--- config.mk ---
export PLATFORM = ihp-sg13g2
export DESIGN_NAME = gb_frame_sequencer
export DESIGN_NICKNAME = d
export VERILOG_FILES = /design/src/rtl/gb_frame_sequencer.sv
export SDC_FILE = /design/constraint.sdc
export NUM_CORES = 1
export LEC_CHECK = 0
export BUFFER_PORTS_ARGS = -buffer_cell sg13g2_buf_2
export CAP_MARGIN = 20
export CORE_ASPECT_RATIO = 0.9
export CORE_MARGIN = 24
export CORE_UTILIZATION = 25
export CTS_CLUSTER_SIZE = 8
export DETAILED_ROUTE_END_ITERATION = 16
export PLACE_DENSITY = 0.49
export SLEW_MARGIN = 10
export SYNTH_ARGS = -nofsm -noshare
export SYNTH_HDL_FRONTEND = slang
export SYNTH_SLANG_ARGS = --single-unit
export TNS_END_PERCENT = 30
--- constraint.sdc ---
create_clock -name clk -period 1.58 [get_ports clk]
set_clock_uncertainty 0.2 [all_clocks]
set_input_delay 0.158 -clock clk [delete_from_list [all_inputs] [get_ports clk]]
set_output_delay 0.158 -clock clk [all_outputs]
set_load 0.02 [all_outputs]
--- src/rtl/gb_frame_sequencer.sv ---
// APU frame sequencer: divides clk to the frame rate, walks the 8-step schedule and
// emits one-cycle length/sweep/envelope strobes plus the registered channel-1 trigger.
module gb_frame_sequencer #(
  parameter int PRESCALE_BITS = 13
) (
  input  logic       clk,
  input  logic       reset,
  input  logic       apu_enable,
  input  logic       trigger_in,
  output logic       trigger,
  output logic       clk_length,
  output logic       clk_sweep,
  output logic       clk_envelope,
  output logic [2:0] step,
  output logic       length_skip
);

  localparam logic [PRESCALE_BITS-1:0] PRESCALE_ONE = 1;

  logic [PRESCALE_BITS-1:0] prescaler;
  logic                     pending;
  logic                     tick;
  logic                     sweep_due;
  logic                     defer;

  assign tick        = apu_enable && (&prescaler);
  assign sweep_due   = tick && ((step == 3'd2) || (step == 3'd6));
  // Trigger wins a collision; the sweep slips one cycle. A pending sweep never defers twice.
  assign defer       = sweep_due && trigger_in && !pending;
  assign length_skip = step[0];

  always_ff @(posedge clk or posedge reset) begin
    if (reset) begin
      prescaler    <= '0;
      step         <= 3'd0;
      pending      <= 1'b0;
      trigger      <= 1'b0;
      clk_length   <= 1'b0;
      clk_sweep    <= 1'b0;
      clk_envelope <= 1'b0;
    end else if (!apu_enable) begin
      prescaler    <= '0;
      step         <= 3'd0;
      pending      <= 1'b0;
      trigger      <= 1'b0;
      clk_length   <= 1'b0;
      clk_sweep    <= 1'b0;
      clk_envelope <= 1'b0;
    end else begin
      prescaler    <= prescaler + PRESCALE_ONE;
      if (tick) begin
        step <= step + 3'd1;
      end
      pending      <= defer;
      trigger      <= trigger_in;
      clk_length   <= tick && !step[0];
      clk_sweep    <= (sweep_due || pending) && !defer;
      clk_envelope <= tick && (step == 3'd7);
    end
  end

endmodule

---- Word-level counts from Yosys, hierarchy flattened ----
Cells that the tools add are included.
storage, ports and cells
  register bits after elaboration ......... 21
  logic and storage cells ................. 34
  input port bits ......................... 4
operators by class
  $add $sub $neg .......................... 2
  equal/unequal tests ..................... 4
  reductions and logical operators ........ 13
  multiplexer cells ....................... 8
operators by type and width
  kind                                                    number
  adder 13 x 1 -> 13 bit (second input constant)          1
  two-way mux 13 bit                                      1
  AND reduction 13 bit                                    1
  logical AND 1 bit                                       7
  == test 3 bit (second input constant)                   2
  two-way mux 3 bit                                       2
  two-way mux 1 bit                                       5
  adder 3 x 1 -> 3 bit (second input constant)            1
  == test 3 x 2 -> 1 bit (second input constant)          1
  zero test 1 bit                                         3
  logical OR 1 bit                                        2
  inequality test 2 x 1 -> 1 bit (second input constant)  1

---- Logic depth before layout (Yosys ltp) ----
Gate-level depths: netlist of the first run.
  depth in word-level cells ............... 8
  gate-level depth with buffers ........... 5
  depth with buffers taken out ............ 4

---- Worst setup path after synthesis of the first run ----
Ideal clock, no wire load.
  path kind ............................... flip-flop to flip-flop
  from .................................... register prescaler[0]
  to ...................................... register step[0]
  buffers on the path ..................... 1
  data arrival time ....................... 0.828 ns
  period minus slack after synthesis ...... 1.144 ns
  cell stages (with the launch flop) ...... 6
  path slack .............................. 0.436 ns
  data required time ...................... 1.263 ns
  path through ............................ dfrbpq_1 nand4_1 buf_4 nor4_1 xor2_1 and2_1
on the way
  longest elaborated chain between the ends .. 3
ends and longest elaborated chain
  item                                      RTL line  RTL
  start, declared                           20        logic [PRESCALE_BITS-1:0] prescaler;
  start signal, assigned                    50        prescaler <= prescaler + PRESCALE_ONE;
  AND reduction 13 bit                      26        assign tick = apu_enable && (&prescaler);
  logical AND 1 bit                         26
  inequality test 2 x 1 -> 1 bit (no line)  n/a
  end signal, assigned                      52        step <= step + 3'd1;
  end, declared                             14        output logic [2:0] step,
No other way between the ends.
A chain may end at the register's enable or synchronous reset.

---- Worst setup path after layout of the first run ----
  from .................................... register prescaler[0]
  to ...................................... register prescaler[12]
on the way
  longest elaborated chain between the ends .. 2
ends and longest elaborated chain
  item                    RTL line  RTL
  adder 13 x 1 -> 13 bit  50
  two-way mux 13 bit      41        end else if (!apu_enable) begin
No other way between the ends.

==> results of run 1 <==
[cell type report]
| cell class | count | area [sq um] | share of cell area [%] |
|---|---|---|---|
| Sequential cell | 21 | 1030 | 51.0 |
| Multi-Input combinational cell | 64 | 679 | 33.6 |
| Timing Repair Buffer | 21 | 200 | 9.89 |
| Clock buffer | 5 | 72.6 | 3.60 |
| Inverter | 4 | 21.8 | 1.08 |
| Clock inverter | 3 | 16.3 | 0.809 |
[metrics by stage]
stage,util [%],setup WS [ns],instance area [sq um],instances
6_report,30.1,0.278,2020,118
3_3_place_gp,28.0,0.270,1880,107
4_1_cts,30.1,0.274,2020,118
2_1_floorplan,-,0.436,1770,94
5_1_grt,30.1,0.154,2020,118
3_5_place_dp,28.0,0.307,1880,107
[cells by family (layout without fill, tap and decap cells)]
kind of cell              count (synthesis)  in the layout  share of synthesized area [%]
DFF                                      21             21                           58.0
xor gates and xnor gates                 14             14                           11.5
buffers and inverters                     9             33                           3.78
and+or+nand+nor                          48             48                           25.3
muxes                                     1              1                           1.02
AOI/OAI and AO/OA                         1              1                          0.511
[placed cells by master, fill, tap and decap left out, types with 4 or more instances in the layout]
cell type / instances
nand3_1: 7
dfrbpq_1: 21
nor4_1: 4
buf_2: 11
buf_1: 7
nand2_1: 5
and2_1: 15
inv_1: 7
nor3_1: 4
xor2_1: 7
xnor2_1: 7
buf_4: 5
[layer usage]
| metal | GRT usage, % | vias to the layer above | wire, um | part of all wire, % |
|---|---|---|---|---|
| Metal5 | 0 | - | 0 | 0 |
| Metal4 | 0 | 0 | 0 | 0 |
| Metal3 | 3.48 | 0 | 1220 | 46 |
| Metal2 | 5.78 | 306 | 1450 | 54 |
| Metal1 | - | 373 | - | - |
[worst paths after layout]
path / endpoint / slack, ns / depth (start not counted)
worst max-delay path: prescaler[12] / 0.28 / 5
worst min-delay path: clk_sweep / 0.1 / 2
worst max register to register: prescaler[12] / 0.28 / 5
worst min register to register: clk_sweep / 0.1 / 2
max in group asynchronous: prescaler[1] / 0.76 / 3
min in group asynchronous: clk_length / 0.14 / 2
[worst max-delay path, stage by stage (launching register included)]
cell	delay [ns]
dfrbpq_1	0.24
nand4_1	0.12
buf_1	0.16
nor4_1	0.22
xor2_1	0.15
and2_1	0.10
[what timing repair did]
| item | 4_1_cts | 5_1_grt |
|---|---|---|
| endpoints found under the hold margin | 3 | 0 |
| hold buffers | 3 | 0 |
| setup buffers | 0 | 0 |
[flip-flops by register name (all words and copies together) (netlist names)]
name,count
clk_envelope,1
clk_length,1
clk_sweep,1
pending,1
prescaler,13
step,3
trigger,1
[power by group]
part           switching, mW  total (mW)  internal (mW)
logic                 0.0154      0.0295         0.0140
registers            0.00491       0.730          0.725
clock network          0.122       0.245          0.122
total                  0.142        1.00          0.861
==> summary.txt, run 1 <==
status = finished, final reports clean
Hold Path Origin = pending
CTS tree = done
Leak = 297 nW
drc violations = 0
max frequency = 768 MHz
Period minus WS final = 1.30 ns
clk slew on worst S/H paths = 0.04 ns
vias in the first global route = 688
max-fanout violation count = 0
Clk Latency, worst-skew pair = 0.19 ns
Power per Cell Area = 498 nW/um^2
Final Power = 1.00 mW
# Taps = 0
placed wire-length estimate = 1940 um
Yosys top cell area share = 58.0%
CP max FO = 8
CP Class = flop to flop
worst-margin pin slew = 0.272 ns
core box area = 6710 sq um
row count = 20
Sink Count = 21
max cap viols = 0
Ports = 12
drt total wl = 2670 um
WL/cell = 22.6 um
Layout Nets = 121
Final Cycle Share = 82.4%
Crit. End Element = flop
initial antenna violation count = 0
final setup fails = 0
GRT Resource Usage Total = 2.24%
Num CTS Buffers = 5
DIE AREA = 17500 sq um
setup TNS = 0 ns
hold slack = 0.100 ns
port bufs = 11
Die Width = 137 um
main area contributors after synthesis = dfrbpq_1 (58%), and2_1 (7.7%), xnor2_1 (5.7%)
RSZ-0062 raised after global routing = no
Worst Hold Class = flop to flop
CP arrival = 1.18 ns
post_cts resized = 0
Routed Antenna Nets = 0
synth cell count leaders = dfrbpq_1 (21), and2_1 (15), nand3_1 (7), xnor2_1 (7), xor2_1 (7)
relative slew slack = 89.1%
Root Buffer = buf_4
Mapped Nets = 98
clock tree buffer depth = 2
filler instances = 470
first-pass GRT wire length = 4300 um
post-synthesis sequential element count = 21
final slew viol count = 0
Die Y = 128 um
ys flop type = dfrbpq_1
Vias = 679
detailed-route vias per instance = 5.75
DR pass1 iterations = 2
origin of the worst setup path = prescaler[0]
largest net degree at the start of global routing = 9
startpoint types = flop
most frequent cell after synthesis = dfrbpq_1
Hold Fails Final Rpt = 0
1st-iter DRT viols = 19
Yosys top cell by area = dfrbpq_1
Remaining Overflow, GRT = 0
Synth Area per Inst = 18.9 sq um
post-synthesis cell count = 94
Cell Area, Synth = 1770 sq um
share of cells above drive strength 1 = 14.4%
maximum VDD drop = 0.00212 V
part of the Yosys area used for sequential elements = 58.0%
CTS H-tree depth = 2
Synth cell types = 20
RR Startpoint = prescaler[0]
ant diodes = 0
Layout area overhead = 13.7%
Worst EP required = 1.46 ns
Initial Util = 26.4%
Synth Warn # = 1
Final GP Congestion = 0.455
Power figures use the tool's default switching activity.
==> inputs of run 2 (changes only) <==
--- a/config.mk
+++ b/config.mk
@@ -5,6 +5,7 @@
 export SDC_FILE = /design/constraint.sdc
 export NUM_CORES = 1
 export LEC_CHECK = 0
+export ABC_AREA = 1
 export BUFFER_PORTS_ARGS = -buffer_cell sg13g2_buf_2
 export CAP_MARGIN = 20
 export CORE_ASPECT_RATIO = 0.9
==> constraint.sdc (replaced) <==
create_clock -name clk -period 1.2 [get_ports clk]
set_clock_uncertainty 0.2 [all_clocks]
set_input_delay 0.12 -clock clk [delete_from_list [all_inputs] [get_ports clk]]
set_output_delay 0.12 -clock clk [all_outputs]
set_load 0.02 [all_outputs]
==> run 2 against run 1 <==
  * Die area decreased by 4.2%
  * The flow now finishes with violations (setup timing)
  * Setup slack got worse by 0.58 ns
  * Largest power group unchanged
  * Sequential power increased by 31%
  * Flip-flop and latch count unchanged
==> summary.txt, run 2 <==
post-synthesis cell count = 101 (+7.4%)
largest net degree at the start of global routing = 9 (unchanged)
setup ws final = -0.303 ns (-0.581 ns)
setup TNS = -1.94 ns (-1.94 ns)
worst reg2reg path depth = 10 (+5)
worst-margin pin slew = 0.221 ns (-0.0512 ns)
Layout area overhead = 26.4%
reg2reg end = step[1]
CP arrival = 1.38 ns (+0.20 ns)
part of the power in registers = 72.2% (-0.5 points)
max-fanout violation count = 0 (unchanged)
Cell Area, Synth = 1660 sq um (-6.5%)
most frequent cell after synthesis = inv_1
Mapped Nets = 105 (+7.1%)
Period minus WS final = 1.50 ns (+0.201 ns)
Routed Antenna Nets = 0 (unchanged)
# Taps = 0 (unchanged)
share of cells above drive strength 1 = 19.9% (+5.5 points)
Root Buffer = buf_4
ant diodes = 0 (unchanged)
WL/cell = 19.1 um (-15%)
1st-iter DRT viols = 19 (unchanged)
Crit. End Element = flop
ys flop type = dfrbpq_1
Worst Hold Class = flop to flop
relative slew slack = 91.2% (+2.0 points)
initial antenna violation count = 0 (unchanged)
main area contributors after synthesis = dfrbpq_1 (62%), nor2_1 (7.4%), inv_1 (7.2%)
Worst EP required = 1.08 ns (-0.38 ns)
Yosys top cell area share = 62.0% (+4.1 points)
Hold Path End = pending
final setup fails = 10 (+10)
max frequency = 665 MHz (-13%)
Power per Cell Area = 633 nW/um^2 (+27%)
synth cell count leaders = inv_1 (22), dfrbpq_1 (21), nor2_1 (17)
max cap viols = 0 (unchanged)
Leak = 260 nW (-13%)
Synth Warn # = 1 (unchanged)
RSZ-0062 raised after global routing = yes
Power Internal = 1.14 mW (+32%)
row count = 19 (-5.0%)
Combinational Power Share = 3.6% (+0.7 points)
Remaining Overflow, GRT = 0 (unchanged)
RR Startpoint = prescaler[0]
Initial Util = 27.0% (+0.59 points)
maximum VDD drop = 0.00315 V (+48%)
final slew viol count = 0 (unchanged)
Ports = 12 (unchanged)
Hold Fails Final Rpt = 0 (unchanged)
core box area = 6140 sq um (-8.6%)
Clock power frac = 24.2% (-0.2 points)
Sink Count = 21 (unchanged)
Clk Latency, worst-skew pair = 0.19 ns (about the same)
Die Width = 134 um (-2.2%)
Synth cell types = 12 (-40%)
Synth Area per Inst = 16.4 sq um (-13%)
part of the Yosys area used for sequential elements = 62.0% (+4.1 points)
Final Cycle Share = 125% (+43 points)
commonest cells after routing, fill and taps aside = inv_1 (24), buf_1 (23), dfrbpq_1 (20)
flop-to-flop setup slack = -0.30 ns (-0.58 ns)
failing checks = setup timing
Largest Register = prescaler
Sw Pwr = 0.190 mW (+33%)
GRT Resource Usage Total = 2.46% (+0.23 points)
Die Y = 125 um (-2.1%)
DR pass1 iterations = 3 (+1)
most common cell after layout, fill and taps aside = inv_1
drt total wl = 2800 um (+4.8%)
Hold Path Origin = pending
CP Class = flop to flop
biggest regs = prescaler (13), step (3)
Core Util, Final = 34.2% (+4.1 points)
post-synthesis sequential element count = 21 (unchanged)
filler instances = 402 (-14%)
Num CTS Buffers = 5 (unchanged)
Vias = 737 (+8.5%)
Final GP Congestion = 0.457 (+0.53%)
DIE AREA = 16800 sq um (-4.2%)
hold path cells = 1 (-1)
clock tree buffer depth = 2 (unchanged)
max reg flops = 13 (unchanged)
drc violations = 0 (unchanged)
CTS H-tree depth = 2 (unchanged)
CP max FO = 3 (-5)
first-pass GRT wire length = 4570 um (+6.4%)
clk slew on worst S/H paths = 0.04 ns (about the same)
CTS tree = done
Switching Fraction = 14.3% (+0.16 points)
status = finished, violations left
vias in the first global route = 781 (+14%)
detailed-route vias per instance = 5.05 (-12%)
startpoint types = flop
Yosys top cell by area = dfrbpq_1
placed wire-length estimate = 2040 um (+4.8%)
port bufs = 11 (unchanged)
Layout Nets = 149 (+23%)
run 2: kinds of logic after synthesis:
group / after synthesis / synth area share [%]
flip-flops: 21 / 62.0
AO/OA/AOI/OAI: 8 / 4.38
buffers and inverters: 24 / 8.10
AND/OR/NAND/NOR: 48 / 25.5
run 2: layer usage:
metal	wire length, um	GRT usage (%)	share of wire (%)	vias to the layer above
Metal5	0	0	0	-
Metal4	3	0	0.11	0
Metal3	1120	3.74	40	2
Metal2	1670	6.40	60	315
Metal1	-	-	-	420
run 2: power by group through the flow:
stage | clock (mW) | combinational (mW) | sequential [mW]
floorplan | 0 | 0.0191 | 0.969
global placement | 0 | 0.0393 | 0.968
detailed placement | 0 | 0.0400 | 0.968
CTS | 0.330 | 0.0487 | 0.956
global route | 0.362 | 0.0537 | 0.955
finish | 0.321 | 0.0482 | 0.956
run 2: critical path, stage by stage, from the launching register on:
cell and delay, ns:
dfrbpq_2 0.19, nand2_2 0.06, nor3_2 0.08, nand4_1 0.15, nor3_2 0.11, nand3_1 0.15
nor3_2 0.12, nand3_1 0.16, buf_1 0.11, nand2_1 0.04, nor2_1 0.03
run 2: final cells by class:
type                       instances  area [sq um]  area share (%)
inverter                          22           122            5.80
timing repair buffer              39           341            16.3
sequential                        21          1030            49.2
multi-input combinational         56           513            24.5
clock buffer                       5          72.6            3.46
clock inverter                     3          16.3           0.779
run 2: worst max path at each step:
stage | from | slack, ns | end | depth (start not counted)
floorplan | prescaler[0] | -0.26 | clk_sweep | 8
global placement | prescaler[0] | -0.21 | clk_sweep | 8
detailed placement | prescaler[2] | -0.26 | clk_sweep | 8
CTS | prescaler[0] | -0.27 | clk_sweep | 8
global route | prescaler[0] | -0.44 | step[1] | 10
finish | prescaler[0] | -0.30 | step[1] | 10
run 2: stage by stage:
step / std cells / setup slack (ns) / instance area [sq um] / power, mW / hold WS [ns]
2_1_floorplan: 101 / -0.263 / 1660 / 0.988 / -0.000649
3_3_place_gp: 130 / -0.214 / 1890 / 1.01 / 0.0717
3_5_place_dp: 130 / -0.257 / 1890 / 1.01 / 0.0761
4_1_cts: 143 / -0.273 / 2060 / 1.33 / 0.0883
5_1_grt: 146 / -0.439 / 2100 / 1.37 / 0.110
6_report: 146 / -0.303 / 2100 / 1.33 / 0.0885
run 2: what timing repair did:
| action | in CTS | in global routing |
|---|---|---|
| hold endpoints to repair | 7 | 0 |
| gates resized for setup | 2 | 4 |
| setup buffers | 1 | 3 |
| hold buffers | 4 | 0 |
| endpoints found under the setup margin | 11 | 14 |
| pin swaps | 3 | 2 |
